The PDK used here is IHP SG13G2 with a modified .lib file: the timing, capacitance and power values were changed, while the .lef, .gds and wire RC files are unchanged. All results below are for the modified .lib, and differ from what the original PDK gives.

### src/rtl/round_controller.sv
// Round-level game FSM: counts remaining round time from the seconds
// counter, handles start/pause/death and the post-round hold period.
//
// Ports:
//   clk25       25 MHz clock
//   reset_n     async active-low reset
//   seconds     seconds count from the timer stage (wraps 255->0)
//   start_btn   debounced level, rising edge starts/resumes
//   pause_btn   debounced level, rising edge pauses/resumes
//   player_dead level from game logic, honoured in PLAY only
//   timer_rst   registered 1-cycle clear to the seconds counter
//   state       0=IDLE 1=PLAY 2=PAUSE 3=OVER
//   time_left   remaining round seconds
//   round_end   1-cycle pulse on the first OVER cycle
//   end_reason  0=time expired, 1=player died
module round_controller #(
  parameter int unsigned ROUND_SECONDS = 60,
  parameter int unsigned OVER_HOLD     = 3
) (
  input  logic       clk25,
  input  logic       reset_n,
  input  logic [7:0] seconds,
  input  logic       start_btn,
  input  logic       pause_btn,
  input  logic       player_dead,
  output logic       timer_rst,
  output logic [1:0] state,
  output logic [7:0] time_left,
  output logic       round_end,
  output logic       end_reason
);

  localparam logic [7:0] LOAD      = 8'(ROUND_SECONDS);
  localparam logic [7:0] HOLD_LAST = 8'(OVER_HOLD - 1);

  typedef enum logic [1:0] {
    IDLE  = 2'd0,
    PLAY  = 2'd1,
    PAUSE = 2'd2,
    OVER  = 2'd3
  } state_t;

  state_t     cur;
  state_t     nxt;
  logic [7:0] seconds_q;
  logic [7:0] hold_q;
  logic [7:0] hold_d;
  logic [7:0] left_d;
  logic       start_q;
  logic       pause_q;
  logic       rst_d1;
  logic       rst_d;
  logic       end_d;
  logic       reason_d;
  logic       start_e;
  logic       pause_e;
  logic       tick;

  assign start_e = start_btn & ~start_q;
  assign pause_e = pause_btn & ~pause_q;

  // A change seen while the counter is being cleared (or on the cycle
  // after) is the clear itself, not a real second.
  assign tick = (seconds != seconds_q) & ~timer_rst & ~rst_d1;

  assign state = cur;

  always_comb begin
    nxt      = cur;
    left_d   = time_left;
    hold_d   = hold_q;
    rst_d    = 1'b0;
    end_d    = 1'b0;
    reason_d = end_reason;
    unique case (cur)
      IDLE: begin
        if (start_e) begin
          nxt      = PLAY;
          left_d   = LOAD;
          reason_d = 1'b0;
          rst_d    = 1'b1;
        end
      end
      PLAY: begin
        if (player_dead) begin
          nxt      = OVER;
          reason_d = 1'b1;
          rst_d    = 1'b1;
          end_d    = 1'b1;
          hold_d   = 8'd0;
        end else if (tick && time_left == 8'd1) begin
          nxt      = OVER;
          left_d   = 8'd0;
          reason_d = 1'b0;
          rst_d    = 1'b1;
          end_d    = 1'b1;
          hold_d   = 8'd0;
        end else begin
          // A pause edge does not swallow a coincident tick.
          if (tick && time_left != 8'd0) begin
            left_d = time_left - 8'd1;
          end
          if (pause_e) begin
            nxt = PAUSE;
          end
        end
      end
      PAUSE: begin
        if (pause_e || start_e) begin
          nxt   = PLAY;
          rst_d = 1'b1;
        end
      end
      OVER: begin
        if (tick) begin
          if (hold_q == HOLD_LAST) begin
            nxt    = IDLE;
            left_d = LOAD;
            hold_d = 8'd0;
          end else begin
            hold_d = hold_q + 8'd1;
          end
        end
      end
      default: begin
        nxt = IDLE;
      end
    endcase
  end

  always_ff @(posedge clk25 or negedge reset_n) begin
    if (!reset_n) begin
      cur        <= IDLE;
      time_left  <= LOAD;
      timer_rst  <= 1'b1;
      rst_d1     <= 1'b1;
      round_end  <= 1'b0;
      end_reason <= 1'b0;
      seconds_q  <= 8'd0;
      hold_q     <= 8'd0;
      start_q    <= 1'b1;
      pause_q    <= 1'b1;
    end else begin
      cur        <= nxt;
      time_left  <= left_d;
      timer_rst  <= rst_d;
      rst_d1     <= timer_rst;
      round_end  <= end_d;
      end_reason <= reason_d;
      seconds_q  <= seconds;
      hold_q     <= hold_d;
      start_q    <= start_btn;
      pause_q    <= pause_btn;
    end
  end

endmodule
### config.mk
export PLATFORM = ihp-sg13g2
export DESIGN_NAME = round_controller
export DESIGN_NICKNAME = d
export VERILOG_FILES = /design/src/rtl/round_controller.sv
export SDC_FILE = /design/constraint.sdc
export NUM_CORES = 1
export LEC_CHECK = 0
export BUFFER_PORTS_ARGS = -buffer_cell sg13g2_buf_2
export CAP_MARGIN = 25
export CORE_MARGIN = 20
export CORE_UTILIZATION = 31
export CTS_BUF_LIST = sg13g2_buf_8 sg13g2_buf_16
export CTS_CLUSTER_DIAMETER = 150
export DETAILED_ROUTE_END_ITERATION = 10
export GPL_ROUTABILITY_DRIVEN = 1
export LIB_FILES = /design/modified/sg13g2_stdcell_typ_1p20V_25C.lib
export PLACE_DENSITY = 0.48
export SETUP_SLACK_MARGIN = 0.3
export SYNTH_ARGS = -nofsm -noshare
export SYNTH_HDL_FRONTEND = slang
export SYNTH_SLANG_ARGS = --single-unit
### constraint.sdc
create_clock -name clk25 -period 2.6 [get_ports clk25]
set_input_delay 0.26 -clock clk25 [delete_from_list [all_inputs] [get_ports clk25]]
set_output_delay 0.26 -clock clk25 [all_outputs]
set_load 0.05 [all_outputs]
### ihp-sg13g2_excerpts/config.mk
# Some lines of ihp-sg13g2/config.mk
# The design's config.mk overrides what is set with ?=.
export DONT_USE_CELLS += \
sg13g2_lgcp_1 \
sg13g2_sighold \
sg13g2_slgcp_1 \
sg13g2_dfrbp_2
export CORE_MARGIN ?= 17.5
export PLACE_DENSITY ?= 0.65
export MIN_ROUTING_LAYER    ?= Metal2
export MAX_ROUTING_LAYER    ?= Metal5
### ihp-sg13g2_excerpts/tech.lef
# Some lines of ihp-sg13g2/lef/sg13g2_tech.lef
LAYER Metal2
  TYPE ROUTING ;
  DIRECTION VERTICAL ;
  PITCH 0.48 ;
  WIDTH 0.20 ;
END Metal2
LAYER Metal3
  TYPE ROUTING ;
  DIRECTION HORIZONTAL ;
  PITCH 0.42 ;
  WIDTH 0.20 ;
END Metal3
LAYER Metal4
  TYPE ROUTING ;
  DIRECTION VERTICAL ;
  PITCH 0.48 ;
  WIDTH 0.20 ;
END Metal4
LAYER Metal5
  TYPE ROUTING ;
  DIRECTION HORIZONTAL ;
  PITCH 0.42 ;
  WIDTH 0.20 ;
END Metal5
# Some lines of ihp-sg13g2/lef/sg13g2_stdcell.lef
SITE CoreSite
  CLASS CORE ;
  SIZE 0.48 BY 3.78 ;
END CoreSite
### ihp-sg13g2_excerpts/setRC.tcl
# Some lines of ihp-sg13g2/setRC.tcl
# kohm/um and pF/um, for estimates until the routed wires are extracted.
set_layer_rc -layer Metal2 -resistance 2.53519E-03 -capacitance 1.69121E-04
set_layer_rc -layer Metal3 -resistance 1.54329E-03 -capacitance 1.82832E-04
set_layer_rc -layer Metal4 -resistance 6.31424E-04 -capacitance 1.66454E-04
set_layer_rc -layer Metal5 -resistance 6.84051E-04 -capacitance 8.57431E-05
set_wire_rc -signal -resistance 2.07259E-03 -capacitance 1.73072E-04
set_wire_rc -clock -resistance 2.48603E-03 -capacitance 1.44812E-04
### ihp-sg13g2_excerpts/modified/cells.lib
/* modified .lib (not the original values) */
/* An excerpt, not the whole library; the values are the modified ones that the flow read. Cells:
   for some kinds of gate, the type with the most instances after synthesis of run 1. Some cells of
   the worst setup path after synthesis of run 1 are included. Some of that path's arcs have their
   delay table, with only the index points near the path's slews and loads. Where several tables fit
   an arc's edges, the slowest sets its delay; tables that set no delay on this path are left out.
   The other tables are samples, cut to their first index points. Everything else is left out. */
/* /design/modified/sg13g2_stdcell_typ_1p20V_25C.lib (modified) */
library (sg13g2_stdcell_typ_1p20V_25C) {
  delay_model : table_lookup;
  capacitive_load_unit (1,pf);
  leakage_power_unit : "1pW";
  time_unit : "1ns";
  voltage_unit : "1V";
  nom_voltage : 1.2;
  power_lut_template (POWER_7x7ds1) {
    variable_1 : input_transition_time;
    variable_2 : total_output_net_capacitance;
  }
  lu_table_template (TIMING_DELAY_7x7ds1) {
    variable_1 : input_net_transition;
    variable_2 : total_output_net_capacitance;
  }
  power_lut_template (passive_POWER_7x1ds1) {
    variable_1 : input_transition_time;
  }
  cell (sg13g2_a21o_1) {
    area : 12.7008;
    pin (X) {
      direction : "output";
      function : "((A1*A2)+B1)";
      timing () {
        related_pin : "A2";
        timing_sense : positive_unate;
        timing_type : combinational;
        when : "!B1";
        cell_fall (TIMING_DELAY_7x7ds1) {
          index_1 ("0.0186, 0.0966, 0.174");
          index_2 ("0.001, 0.0234");
          values ( \
            "0.0985419, 0.161732", \
            "0.129168, 0.193003", \
            "0.150482, 0.215666" \
          );
        }
      }
    }
    pin (A1) {
      direction : "input";
      capacitance : 0.00312522;
    }
    pin (A2) {
      direction : "input";
      capacitance : 0.00322844;
    }
    pin (B1) {
      direction : "input";
      capacitance : 0.00302637;
    }
  }
  cell (sg13g2_a21oi_1) {
    area : 9.072;
    cell_leakage_power : 265.587;
    pin (Y) {
      direction : "output";
      function : "!((A1*A2)+B1)";
      internal_power () {
        related_pin : "B1";
        rise_power (POWER_7x7ds1) {
          index_1 ("0.0186, 0.0966, 0.174");
          index_2 ("0.001, 0.0234");
          values ( \
            "0.00266778, 0.00320006", \
            "0.00259707, 0.00290401", \
            "0.00278027, 0.00281295" \
          );
        }
      }
    }
    pin (A1) {
      direction : "input";
      capacitance : 0.00346601;
    }
    pin (A2) {
      direction : "input";
      capacitance : 0.00350691;
    }
    pin (B1) {
      direction : "input";
      capacitance : 0.00331003;
    }
  }
  cell (sg13g2_and2_1) {
    area : 9.072;
    cell_leakage_power : 165.132;
    pin (X) {
      direction : "output";
      function : "(A*B)";
      timing () {
        related_pin : "A";
        timing_sense : positive_unate;
        timing_type : combinational;
        cell_rise (TIMING_DELAY_7x7ds1) {
          index_1 ("0.0186, 0.0966, 0.174");
          index_2 ("0.001, 0.0234, 0.039");
          values ( \
            "0.0450823, 0.0918558, 0.121574", \
            "0.0669713, 0.114407, 0.144073", \
            "0.0813355, 0.129333, 0.159153" \
          );
        }
      }
    }
    pin (A) {
      direction : "input";
      capacitance : 0.00249171;
    }
    pin (B) {
      direction : "input";
      capacitance : 0.0024854;
    }
  }
  cell (sg13g2_buf_1) {
    area : 7.2576;
    cell_leakage_power : 239.388;
    pin (X) {
      direction : "output";
      function : "A";
    }
    pin (A) {
      direction : "input";
      capacitance : 0.00205968;
    }
  }
  cell (sg13g2_buf_4) {
    area : 14.5152;
    pin (X) {
      direction : "output";
      function : "A";
      timing () {
        related_pin : "A";
        timing_sense : positive_unate;
        timing_type : combinational;
        cell_fall (TIMING_DELAY_7x7ds1) {
          index_1 ("0.0186, 0.0966");
          index_2 ("0.001, 0.0936");
          values ( \
            "0.0530779, 0.107649", \
            "0.0848683, 0.140297" \
          );
        }
      }
    }
    pin (A) {
      direction : "input";
      capacitance : 0.00336896;
    }
  }
  cell (sg13g2_dfrbpq_1) {
    area : 48.9888;
    cell_leakage_power : 1112.92;
    pin (Q) {
      direction : "output";
      function : "IQ";
      timing () {
        related_pin : "CLK";
        timing_sense : non_unate;
        timing_type : rising_edge;
        cell_rise (TIMING_DELAY_7x7ds1) {
          index_1 ("0.0186, 0.0966, 0.174");
          index_2 ("0.039, 0.0648, 0.108");
          values ( \
            "0.182762, 0.232352, 0.314836", \
            "0.209162, 0.258506, 0.341044", \
            "0.226783, 0.276119, 0.358632" \
          );
        }
      }
    }
    pin (CLK) {
      direction : "input";
      capacitance : 0.00290816;
      internal_power () {
        rise_power (passive_POWER_7x1ds1) {
          index_1 ("0.0186, 0.0966, 0.174");
          values ( \
            "0.0112677, 0.0108737, 0.0109006" \
          );
        }
      }
    }
    pin (D) {
      direction : "input";
      capacitance : 0.0014906;
    }
    pin (RESET_B) {
      direction : "input";
      capacitance : 0.00534099;
    }
    ff (IQ,IQN) {
      clear : "RESET_B'";
      clocked_on : "CLK";
      next_state : "D";
    }
  }
  cell (sg13g2_inv_1) {
    area : 5.4432;
    cell_leakage_power : 88.2045;
    pin (Y) {
      direction : "output";
      function : "!(A)";
      timing () {
        related_pin : "A";
        timing_sense : negative_unate;
        timing_type : combinational;
        cell_rise (TIMING_DELAY_7x7ds1) {
          index_1 ("0.0186, 0.0966");
          index_2 ("0.001, 0.0234");
          values ( \
            "0.0141896, 0.0585789", \
            "0.027485, 0.0878915" \
          );
        }
      }
    }
    pin (A) {
      direction : "input";
      capacitance : 0.00235131;
    }
  }
  cell (sg13g2_mux2_1) {
    area : 18.144;
    cell_leakage_power : 613.384;
    pin (X) {
      direction : "output";
      function : "(!S*A0)+(S*A1)";
      timing () {
        related_pin : "A0";
        timing_sense : positive_unate;
        timing_type : combinational;
        cell_rise (TIMING_DELAY_7x7ds1) {
          index_1 ("0.0186, 0.0966");
          index_2 ("0.001, 0.0234, 0.039");
          values ( \
            "0.0552114, 0.104564, 0.135585", \
            "0.0800298, 0.129615, 0.160704" \
          );
        }
      }
    }
    pin (A0) {
      direction : "input";
      capacitance : 0.00342008;
    }
    pin (A1) {
      direction : "input";
      capacitance : 0.00354807;
    }
    pin (S) {
      direction : "input";
      capacitance : 0.00621188;
    }
  }
  cell (sg13g2_nand2_1) {
    area : 7.2576;
    cell_leakage_power : 135.68;
    pin (Y) {
      direction : "output";
      function : "!(A*B)";
    }
    pin (A) {
      direction : "input";
      capacitance : 0.0024819;
    }
    pin (B) {
      direction : "input";
      capacitance : 0.00256118;
    }
  }
  cell (sg13g2_nand4_1) {
    area : 10.8864;
    pin (Y) {
      direction : "output";
      function : "!(A*B*C*D)";
      timing () {
        related_pin : "D";
        timing_sense : negative_unate;
        timing_type : combinational;
        cell_fall (TIMING_DELAY_7x7ds1) {
          index_1 ("0.0186, 0.0966");
          index_2 ("0.001, 0.0234, 0.039");
          values ( \
            "0.0580694, 0.182623, 0.268407", \
            "0.0761558, 0.202989, 0.289026" \
          );
        }
      }
    }
    pin (A) {
      direction : "input";
      capacitance : 0.00246909;
    }
    pin (B) {
      direction : "input";
      capacitance : 0.00258889;
    }
    pin (C) {
      direction : "input";
      capacitance : 0.002605;
    }
    pin (D) {
      direction : "input";
      capacitance : 0.00257943;
    }
  }
  cell (sg13g2_nor2_1) {
    area : 7.2576;
    cell_leakage_power : 203.163;
    pin (Y) {
      direction : "output";
      function : "!(A+B)";
    }
    pin (A) {
      direction : "input";
      capacitance : 0.00304068;
    }
    pin (B) {
      direction : "input";
      capacitance : 0.00291906;
    }
  }
  cell (sg13g2_nor2b_1) {
    area : 9.072;
    pin (Y) {
      direction : "output";
      function : "!(A+!B_N)";
      timing () {
        related_pin : "B_N";
        timing_sense : positive_unate;
        timing_type : combinational;
        cell_rise (TIMING_DELAY_7x7ds1) {
          index_1 ("0.174, 0.3294");
          index_2 ("0.001, 0.0234");
          values ( \
            "0.11937, 0.243202", \
            "0.1482, 0.272781" \
          );
        }
      }
    }
    pin (A) {
      direction : "input";
      capacitance : 0.00292348;
    }
    pin (B_N) {
      direction : "input";
      capacitance : 0.00226593;
    }
  }
  cell (sg13g2_o21ai_1) {
    area : 9.072;
    cell_leakage_power : 236.817;
    pin (Y) {
      direction : "output";
      function : "!((A1+A2)*B1)";
      timing () {
        related_pin : "A2";
        timing_sense : negative_unate;
        timing_type : combinational;
        cell_fall (TIMING_DELAY_7x7ds1) {
          index_1 ("0.0966, 0.174, 0.3294");
          index_2 ("0.001, 0.0234, 0.039");
          values ( \
            "0.0588117, 0.158617, 0.219732", \
            "0.070755, 0.185793, 0.249805", \
            "0.0848837, 0.229556, 0.301276" \
          );
        }
      }
      internal_power () {
        related_pin : "B1";
        rise_power (POWER_7x7ds1) {
          index_1 ("0.0186, 0.0966, 0.174");
          index_2 ("0.001, 0.0234, 0.039");
          values ( \
            "0.00189875, 0.00247455, 0.002466", \
            "0.0017268, 0.00220992, 0.00225361", \
            "0.00189305, 0.00204774, 0.00220062" \
          );
        }
      }
    }
    pin (A1) {
      direction : "input";
      capacitance : 0.00330412;
    }
    pin (A2) {
      direction : "input";
      capacitance : 0.00327379;
    }
    pin (B1) {
      direction : "input";
      capacitance : 0.00314544;
    }
  }
  cell (sg13g2_or4_1) {
    area : 14.5152;
    cell_leakage_power : 331.371;
    pin (X) {
      direction : "output";
      function : "(A+B+C+D)";
      timing () {
        related_pin : "A";
        timing_sense : positive_unate;
        timing_type : combinational;
        cell_rise (TIMING_DELAY_7x7ds1) {
          index_1 ("0.0186, 0.0966, 0.174");
          index_2 ("0.001, 0.0234, 0.039");
          values ( \
            "0.045934, 0.0932899, 0.123336", \
            "0.0752284, 0.12248, 0.152536", \
            "0.0954713, 0.143563, 0.173509" \
          );
        }
      }
    }
    pin (A) {
      direction : "input";
      capacitance : 0.00284664;
    }
    pin (B) {
      direction : "input";
      capacitance : 0.00274687;
    }
    pin (C) {
      direction : "input";
      capacitance : 0.00271083;
    }
    pin (D) {
      direction : "input";
      capacitance : 0.00262052;
    }
  }
  cell (sg13g2_xor2_1) {
    area : 14.5152;
    cell_leakage_power : 345.608;
    pin (X) {
      direction : "output";
      function : "(A^B)";
      timing () {
        related_pin : "A";
        timing_sense : non_unate;
        timing_type : combinational;
        cell_rise (TIMING_DELAY_7x7ds1) {
          index_1 ("0.0186, 0.0966, 0.174");
          index_2 ("0.001, 0.0234, 0.039");
          values ( \
            "0.0399338, 0.129654, 0.191102", \
            "0.0593909, 0.152162, 0.21381", \
            "0.071298, 0.171108, 0.233273" \
          );
        }
      }
    }
    pin (A) {
      direction : "input";
      capacitance : 0.00620489;
    }
    pin (B) {
      direction : "input";
      capacitance : 0.00554646;
    }
  }
}
Results with the modified .lib:
==> The excerpt's cells in the synthesized netlist of run 1 <==
{ "synth_cells_by_type": {"columns": ["cell_type", "n", "total_area_um2"], "rows": [
  ["dfrbpq_1", 32, 1567.6],
  ["o21ai_1", 20, 181.4],
  ["a21oi_1", 15, 136.1],
  ["nand2_1", 14, 101.6],
  ["inv_1", 13, 70.8],
  ["nor2_1", 11, 79.8],
  ["xor2_1", 8, 116.1],
  ["and2_1", 5, 45.4],
  ["a21o_1", 4, 50.8],
  ["nand4_1", 4, 43.5],
  ["buf_1", 3, 21.8],
  ["mux2_1", 2, 36.3],
  ["nor2b_1", 2, 18.1],
  ["buf_4", 1, 14.5],
  ["or4_1", 1, 14.5],
  ["other types (12)", 34, 382.8],
  ["all cells", 169, 2881.3]
]} }

==> Worst setup path after synthesis of run 1, arc by arc <==
No wires, ideal clock.
{ "synth_path_start": {"kind": "register to register", "launch_clock_arrival_ns": 0.0000} }
{ "synth_arcs": {"columns": ["cell_type", "pins", "edge_in_out", "in_slew_ns", "output_load_pF", "arc_delay_ns"], "rows": [
  ["dfrbpq_1", "CLK to Q", "rise to rise", 0.0000, 0.0650, 0.2265],
  ["nor2b_1", "B_N to Y", "rise to rise", 0.1862, 0.0027, 0.1310],
  ["nand4_1", "D to Y", "rise to fall", 0.0576, 0.0053, 0.0912],
  ["a221oi_1", "A2 to Y", "fall to rise", 0.0730, 0.0094, 0.2108],
  ["o21ai_1", "A2 to Y", "rise to fall", 0.1824, 0.0032, 0.0831],
  ["buf_4", "A to X", "fall to fall", 0.0472, 0.0269, 0.0801],
  ["a21o_1", "B1 to X", "fall to fall", 0.0306, 0.0032, 0.0994],
  ["a21o_1", "A2 to X", "fall to fall", 0.0280, 0.0015, 0.1036]
]} }
{ "synth_path_end": {"t_arrival_ns": 1.0258, "required_ns": 2.5180, "slack_ns": 1.4923} }

Results with the modified .lib:
==> results.ini, run 1 <==
[run_status]
outcome=finished, final reports clean

[timing]
slew_headroom=0.8422
fmax_mhz=772.6
hold_violations=0
drv_fanout=0
worst_slew_pin_slew_ns=0.3957
holdWs_ns=0.1543
min_period_ns=1.294
clock_skew_ns=0.002330
slew_violations=0
finalSetupViolCount=0
fin_crit_sh=0.4978
grt_setup_unrepaired=false
setup-tns-final_ns=0

[drt]
drt_iter0_markers=53
drc=0
wl_per_cell_um=26.31
first_pass_iters=4
wirelength_um=5394
ant_nets=0
num_vias=1290
viasPerCell=6.293

[min_path]
whs_path_depth=0
min-delay-start=timer_rst
whs_endpoint=rst_d1
hold_class=flip-flop to flip-flop

[grt]
grt_usage=0.04384
antenna_found_initial=0
grt_first_pass_wirelength_um=8467
use_metal3=0.07477
top_usage_layer=Metal2
metal2_usage=0.1007
metal4_usage=0.003091
grt_pass1_vias=1392
grt_max_degree=9
grt_remaining_overflow=0

[synthesis]
ys_seq_elements=32
ys_types=27
synth_area_um2=2881
yosysWarnings=1
synth_top_cell_by_area=dfrbpq_1
yosysSeqAreaShare=0.5441
netlist_instances=169
syn_area_per_cell_um2=17.05
synth_area_leaders=dfrbpq_1 (54%), o21ai_1 (6.3%), a21oi_1 (4.7%)
synth_nets=182
synth_top_area_frac=0.5441

[critical_path]
r2r_start=time_left[6]
slowest_delay_ns=0.36
slowest_stage=o21ai_1
crit_chain=buf_2 > xor2_1 > nor4_2 > a221oi_1 > o21ai_1 > a21o_1 > a21o_1
critPathArrivalTime_ns=1.35
endpoint_kind=flip-flop
path_buf_inv=1
worstPathMaxFanout=8
cp-start-kind=input port
r2r-end=hold_q[6]
crit_top_cell=a21o_1
r2r_setup_slack_ns=1.33
cp.required_ns=2.66
critPathTopFamily=compound AO/OA/AOI/OAI gates
critPathKind=input port to flip-flop
worstRegToRegCells=6

[final_layout]
antenna_cells=0
drive_gt1_frac=0.1805
syn_to_final_growth_pct=15.49
nets=220
fill_cells=564

[floorplanning]
die_x_um=136.4
die_h_um=136.4
die-area_um2=18610
rows=24
ios=26
core-area_um2=8709
initial_core_util=0.3308
taps=0

[clock_tree]
root_buffer=buf_8
htree_num_levels=3
postCtsSetupBuffers=0
cts_resized=0
tritoncts=built
clk_latency_ns=0.14
hold_buffers=0
cts.clk_slew.worst_paths_ns=0.02
clock_sinks=32
cts_max_path_buffers=2
cts_buffers=9

[place]
globalplace.congestion=0.5124
dp_hpwl_um=4147
port_buffers=25

[pwr]
irDropWorstVdd_uv=4016
power_leakage_nw=824.7
pwr_density_cell_nw_per_um2=544.3

[run]
cap_violations=0

## power breakdown
part	switching, mW	internal, mW	total [mW]
combinational	0.320	0.204	0.524
clock	0.136	0.297	0.434
sequential	0.0494	0.804	0.854
total	0.506	1.30	1.81
## layer usage
layer   part of all wire  wire (um)
Metal5                 0          0
Metal4             0.027        147
Metal2              0.49       2666
Metal3              0.48       2579
## cell type report
| type | count | area [um2] | area share |
|---|---|---|---|
| flip-flops and latches | 32 | 1568 | 0.4711 |
| repair buffers | 31 | 270.3 | 0.08124 |
| clock buffers | 9 | 212.3 | 0.06380 |
| multi-input cells | 120 | 1207 | 0.3626 |
| inverters | 13 | 70.76 | 0.02126 |
## registers in the layout, indices dropped and copies added (netlist names)
register and cells:
time_left 8, hold_q 8, state 2, timer_rst 1
rst_d1 1, round_end 1, start_q 1, pause_q 1
seconds_q 8, end_reason 1
## synth_stat cells
cell type,n
and3_1,3
buf_4,1
nor2_1,11
buf_1,3
nand2b_1,5
or3_1,1
a221oi_1,1
a21o_1,4
nand3_1,11
xnor2_1,1
mux2_1,2
nor3_1,4
nand3b_1,3
nor4_1,1
xor2_1,8
inv_1,13
a21oi_2,1
and2_1,5
nor4_2,2
dfrbpq_1,32
nor2b_1,2
o21ai_1,20
a21oi_1,15
nand4_1,4
or4_1,1
nand2_1,14
and4_1,1
## worst reg2reg max path, stage by stage, from the launching register on
cell and delay (ns):
dfrbpq_1 0.14, nor2_1 0.12, nand4_1 0.13, a221oi_1 0.26, o21ai_1 0.27, a21o_1 0.17, a21o_1 0.11
## metrics by stage
step	util	std cells	power, mW	setup WS (ns)	area [um2]
after global placement	0.3577	196	1.383	1.219	3115
after global routing	0.3821	205	1.894	1.207	3328
after detailed placement	0.3577	196	1.384	1.136	3115
after floorplan	-	169	1.246	1.492	2881
final	0.3821	205	1.811	1.306	3328
after CTS	0.3821	205	1.825	1.285	3328
## placed cells by master (no fill, tap or decap), types with 2 or more instances in the layout
| master | netlist | routed |
|---|---|---|
| a21o_1 | 4 | 4 |
| a21oi_1 | 15 | 15 |
| and2_1 | 5 | 5 |
| and3_1 | 3 | 3 |
| buf_1 | 3 | 6 |
| buf_2 | 0 | 25 |
| buf_8 | 0 | 9 |
| dfrbpq_1 | 32 | 32 |
| inv_1 | 13 | 13 |
| mux2_1 | 2 | 2 |
| nand2_1 | 14 | 14 |
| nand2b_1 | 5 | 5 |
| nand3_1 | 11 | 11 |
| nand3b_1 | 3 | 3 |
| nand4_1 | 4 | 4 |
| nor2_1 | 11 | 11 |
| nor2b_1 | 2 | 2 |
| nor3_1 | 4 | 4 |
| nor4_2 | 2 | 2 |
| o21ai_1 | 20 | 20 |
| xor2_1 | 8 | 8 |
## worst max-delay path by stage
| stage | start | endpoint | slack [ns] | cells past startpoint |
|---|---|---|---|---|
| 6_report | seconds[3] | hold_q[6] | 1.31 | 7 |
| 4_1_cts | seconds[7] | hold_q[6] | 1.28 | 7 |
| 5_1_grt | seconds[7] | hold_q[6] | 1.21 | 7 |
| 3_5_place_dp | seconds[0] | hold_q[6] | 1.14 | 7 |
| 3_3_place_gp | seconds[3] | hold_q[6] | 1.22 | 7 |
| 2_1_floorplan | time_left[0] | hold_q[7] | 1.49 | 7 |
## logic make-up (layout without fill, tap and decap cells)
| logic type | count (synthesis) | in the layout | synth area share |
|---|---|---|---|
| AO/OA/AOI/OAI | 41 | 41 | 0.1379 |
| multiplexers | 2 | 2 | 0.01259 |
| flip-flops | 32 | 32 | 0.5441 |
| AND/OR/NAND/NOR | 68 | 68 | 0.2229 |
| buffers and inverters | 17 | 53 | 0.03715 |
| XOR/XNOR | 9 | 9 | 0.04534 |
(Power assumes the default switching activity.)
==> run 2: changes to the inputs <==
Settings changed: PLACE_DENSITY 0.48 to 0.5.
Clock period 2.6 ns to 1.1 ns, I/O delays scaled along.
Results with the modified .lib:
==> results.ini, run 2 (synthesized netlist as in run 1, its figures left out) <==
[timing]
finalSetupViolCount=0  ; unchanged
worst_slew_pin_slew_ns=0.2176  ; -0.1781 ns
slew_violations=0  ; unchanged
drv_fanout=0  ; unchanged
holdWs_ns=0.05323  ; -0.1010 ns
min_period_ns=0.9754
clock_skew_ns=0.002974  ; +0.0006433 ns
slew_headroom=0.9132  ; +0.07103
hold_violations=0  ; unchanged
fin_crit_sh=0.8867
setup-tns-final_ns=0  ; unchanged
fmax_mhz=1025
grt_setup_unrepaired=true
fin_ws_ns=0.1247  ; -1.181 ns

[grt]
antenna_found_initial=0  ; unchanged
grt_first_pass_wirelength_um=8740  ; +3.2%
grt_usage=0.04429  ; +0.0004468
grt_max_degree=9  ; unchanged
grt_remaining_overflow=0  ; unchanged
grt_pass1_vias=1425  ; +2.4%

[critical_path]
r2r_setup_slack_ns=0.12  ; -1.21 ns
crit_top_cell=a21o_1
r2r_start=seconds_q[0]
critPathTopFamily=compound AO/OA/AOI/OAI gates
path_buf_inv=1  ; unchanged
startpoint=seconds_q[0]
critPathArrivalTime_ns=1.03  ; -0.32 ns
worstPathMaxFanout=8  ; unchanged
critPathKind=flip-flop to flip-flop
slowest_delay_ns=0.19  ; -0.17 ns
crit_chain=xor2_1 > nor4_2 > a221oi_1 > o21ai_1 > buf_4 > a21o_1 > a21o_1
cp-start-kind=flip-flop
cp.required_ns=1.16  ; -1.50 ns
endpoint_kind=flip-flop
slowest_stage=nor4_2

[floorplanning]
ios=26  ; unchanged
taps=0  ; unchanged
core-area_um2=8709  ; unchanged
die_x_um=136.4  ; unchanged
die_h_um=136.4  ; unchanged
die-area_um2=18610  ; unchanged
rows=24  ; unchanged
initial_core_util=0.3308  ; unchanged

[final_layout]
fin_cells=232  ; +13%
final_common_cell=buf_2
drive_gt1_frac=0.2414  ; +0.06089
ff_latch_area_um2=1579  ; +0.69%
antenna_cells=0  ; unchanged
mostFrequentLayoutCells=buf_2 (30), dfrbpq_1 (26), buf_1 (22)
nets=243  ; +10%
syn_to_final_growth_pct=24.56
multiInputGateArea_um2=1236  ; +2.4%
fill_cells=540  ; -4.3%
top_regs=hold_q x8, seconds_q x8, time_left x8

[pwr]
power.switching_mw=1.253  ; +150%
power_leakage_nw=800.2  ; -3.0%
p_clk_frac=0.232  ; -0.007
sw_frac_of_total=0.2778  ; -0.001436
irDropWorstVdd_uv=14400  ; +260%
pwr_density_cell_nw_per_um2=1257  ; +130%
power_frac_comb=0.322  ; +0.033
intPower_mw=3.258  ; +150%
p_seq_frac=0.446  ; -0.025
power_mw=4.512  ; +150%

[drt]
first_pass_iters=4  ; unchanged
ant_nets=0  ; unchanged
viasPerCell=5.948  ; -5.5%
num_vias=1380  ; +7.0%
wl_per_cell_um=23.83  ; -9.4%
drt_iter0_markers=48  ; -9.4%
drc=0  ; unchanged
wirelength_um=5528  ; +2.5%

[place]
pre_cts_ws_ns=0.03193  ; -1.104 ns
globalplace.congestion=0.4564  ; -11%
port_buffers=25  ; unchanged
dp_hpwl_um=4244  ; +2.3%
place_inst=207  ; +5.6%

[run_status]
outcome=finished, final reports clean

[clock_tree]
tritoncts=built
cts_buffers=9  ; unchanged
clock_sinks=32  ; unchanged
cts.clk_slew.worst_paths_ns=0.02  ; about the same
clk_latency_ns=0.14  ; about the same
cts_max_path_buffers=2  ; unchanged
root_buffer=buf_8
htree_num_levels=3  ; unchanged

[run]
cap_violations=0  ; unchanged

[min_path]
min-delay-start=seconds[6]
hold_class=input port to flip-flop

## run 2: routing by layer
layer | vias up | GRT usage | routed length (um)
Metal4 | 0 | 0 | 54
Metal3 | 12 | 0.06890 | 2378
Metal1 | 734 | - | -
Metal5 | - | 0 | 0
Metal2 | 634 | 0.1136 | 3096
## run 2: worst paths after layout
check	cells after the start	endpoint
hold / removal	1	seconds_q[6]
min in group asynchronous	1	hold_q[5]
setup / recovery	7	hold_q[6]
max in group asynchronous	3	seconds_q[4]
hold reg to reg	0	rst_d1
setup reg to reg	7	hold_q[6]
## run 2: stage by stage
stage | util | cell area [um2]
6_report | 0.4121 | 3589
5_1_grt | 0.4121 | 3589
4_1_cts | 0.4075 | 3549
3_5_place_dp | 0.3688 | 3211
3_3_place_gp | 0.3688 | 3211
2_1_floorplan | - | 2892
## run 2: timing repair
action / CTS / global route
pin swaps: 12 / 7
endpoints found under the setup margin: 20 / 21
hold buffers: 0 / 0
gates resized for setup: 5 / 7
setup buffers: 10 / 2
hold endpoints to repair: 0 / 0
## run 2: area by class of cell
class / count / area share
clock buffers: 9 / 0.05915
clock inverters: 4 / 0.006067
inverters: 13 / 0.01972
multi-input cells: 120 / 0.3443
flip-flops and latches: 32 / 0.4398
repair buffers: 54 / 0.1309
## run 2: power by group through the flow
stage               combinational (mW)  sequential (mW)  clock [mW]
floorplan                        0.814             2.15           0
global placement                  1.32             2.03           0
detailed placement                1.32             2.03           0
CTS                               1.43             2.01        1.07
global route                      1.58             2.03        1.12
finish                            1.45             2.01        1.05
==> run 3: changes to the inputs <==
Settings changed: BUFFER_PORTS_ARGS -buffer_cell sg13g2_buf_2 to -buffer_cell sg13g2_buf_4, CORE_UTILIZATION 31 to 35, PLACE_DENSITY 0.5 to 0.55, SETUP_SLACK_MARGIN 0.3 to 0.2.
Results with the modified .lib:
==> results.ini, run 3 (synthesized netlist as in run 1, its figures left out) <==
[drt]
wirelength_um=5794  ; +4.8%
ant_nets=0  ; unchanged
first_pass_iters=4  ; unchanged
num_vias=1442  ; +4.5%
drc=0  ; unchanged
drt_iter0_markers=62  ; +29%
wl_per_cell_um=24.24  ; +1.7%
viasPerCell=6.033  ; +1.4%

[min_path]
whs_path_depth=1  ; unchanged
hold_class=input port to flip-flop

[pwr]
p_clk_frac=0.223  ; -0.009
sw_frac_of_total=0.2775  ; about the same
power.switching_mw=1.322  ; +5.5%
power_leakage_nw=636.7  ; -20%
intPower_mw=3.442  ; +5.7%
power_frac_comb=0.354  ; +0.032
power_mw=4.765  ; +5.6%
p_seq_frac=0.423  ; -0.023
irDropWorstVdd_uv=16820  ; +17%
pwr_density_cell_nw_per_um2=1242  ; -1.2%

[floorplanning]
die_x_um=130.7  ; -4.2%
rows=23  ; -4.2%
die_h_um=130.7  ; -4.2%
taps=0  ; unchanged
core-area_um2=7845  ; -9.9%
ios=26  ; unchanged
initial_core_util=0.3673  ; +0.03642
die-area_um2=17090  ; -8.1%

[place]
port_buffers=25  ; unchanged
globalplace.congestion=0.5348  ; +17%
dpl-instance-area_um2=3360  ; +4.6%
dp_hpwl_um=4466  ; +5.2%

[critical_path]
cp-start-kind=flip-flop
critPathKind=flip-flop to flip-flop
cp.required_ns=1.16  ; about the same
worstPathMaxFanout=4  ; -4
worstRegToRegCells=8  ; +1
critPathArrivalTime_ns=1.05  ; +0.02 ns
endpoint_kind=flip-flop

[final_layout]
drive_gt1_frac=0.2678  ; +0.02640
nets=249  ; +2.5%
final_cell_area_um2=3837  ; +6.9%
top_regs=hold_q x8, seconds_q x8, time_left x8
syn_to_final_growth_pct=33.19
final_common_cell=dfrbpq_1
antenna_cells=0  ; unchanged
mostFrequentLayoutCells=dfrbpq_1 (27), buf_4 (26), buf_1 (25)
fill_cells=473  ; -12%

[timing]
min_period_ns=0.9949  ; +0.01952 ns
fmax_mhz=1005  ; -2.0%
slew_violations=0  ; unchanged
hold_violations=0  ; unchanged
grt_setup_unrepaired=true
drv_fanout=0  ; unchanged
worst_slew_pin_slew_ns=0.2847  ; +0.06710 ns
slew_headroom=0.8865  ; -0.02676
finalSetupViolCount=0  ; unchanged
fin_crit_sh=0.9044  ; +0.01774
clock_skew_ns=0.005122  ; +0.002148 ns

[run]
cap_violations=0  ; unchanged

[grt]
use_metal3=0.08169  ; +0.01279
top_usage_layer=Metal2
grt_remaining_overflow=0  ; unchanged
grt_pass1_vias=1474  ; +3.4%
grt_usage=0.04970  ; +0.005409
grt_max_degree=9  ; unchanged
grt_first_pass_wirelength_um=9266  ; +6.0%
metal2_usage=0.1221  ; +0.008450
antenna_found_initial=0  ; unchanged
metal4_usage=0  ; unchanged

[clock_tree]
cts.clk_slew.worst_paths_ns=0.02  ; about the same
htree_num_levels=3  ; unchanged
cts_buffers=9  ; unchanged
cts_max_path_buffers=2  ; unchanged
root_buffer=buf_8
clock_sinks=32  ; unchanged
clk_latency_ns=0.14  ; about the same
tritoncts=built

[run_status]
outcome=finished, final reports clean

## run 3: cell count changes in the layout (fill, tap and decap cells not counted), moves of 2 or more
cell     change
buf_2       -24
a21oi_1      -3
buf_1        +3
buf_8        +2
buf_4       +25
a21oi_2      +3
## run 3: power by group through the flow
stage          Sequential (mW)  Combinational [mW]  Clock [mW]
3_3_place_gp              2.02                1.41           0
2_1_floorplan             2.15               0.809           0
6_report                  2.02                1.69        1.06
5_1_grt                   2.04                1.83        1.13
3_5_place_dp              2.03                1.42           0
4_1_cts                   2.02                1.64        1.08
## run 3: final timing paths
kind | slack, ns | to | from
max in group asynchronous | 0.73 | seconds_q[5] | reset_n
max reg2reg | 0.11 | hold_q[5] | time_left[3]
min in group asynchronous | 0.14 | hold_q[0] | reset_n
max | 0.11 | hold_q[5] | time_left[3]
min | 0.05 | seconds_q[1] | seconds[1]
min reg2reg | 0.16 | rst_d1 | timer_rst
## run 3: metrics by stage
stage / hold WS, ns / util / std cells / TNS, ns / setup WS (ns)
after floorplan: 0.1322 / - / 169 / 0 / 0.07811
after global placement: 0.1496 / 0.4283 / 210 / -0.08972 / -0.03044
after global routing: 0.02639 / 0.4891 / 239 / 0 / 0.007206
after detailed placement: 0.1565 / 0.4283 / 210 / -0.03919 / -0.01552
after CTS: 0.04008 / 0.4790 / 235 / 0 / 0.1022
final: 0.04609 / 0.4891 / 239 / 0 / 0.1051
## run 3: critical path, cell delays in order, from the launching register on
cell	delay (ns)
dfrbpq_1	0.12
and2_1	0.07
nand4_1	0.11
a221oi_1	0.22
o21ai_1	0.08
buf_2	0.09
buf_8	0.07
o21ai_1	0.09
o21ai_1	0.06
## run 3: per-layer routing
metal	share of wire	wire, um
Metal2	0.52	3026
Metal3	0.45	2609
Metal4	0.027	154
Metal5	0.00069	4
## run 3: repair_timing
item | 4_1_cts | 5_1_grt
hold endpoints to repair | 0 | 0
endpoints found under the setup margin | 18 | 19
setup buffers | 11 | 4
hold buffers | 0 | 0
resized for setup | 13 | 9
pin swaps | 14 | 7
## run 3: layout make-up
cell class                      instances  area [um2]  area share
Sequential cell                        32        1577      0.4109
Multi-Input combinational cell        120        1266      0.3300
Timing Repair Buffer                   60       684.0      0.1783
Inverter                               13       70.76     0.01844
Clock inverter                          5       27.22    0.007092
Clock buffer                            9       212.3     0.05532
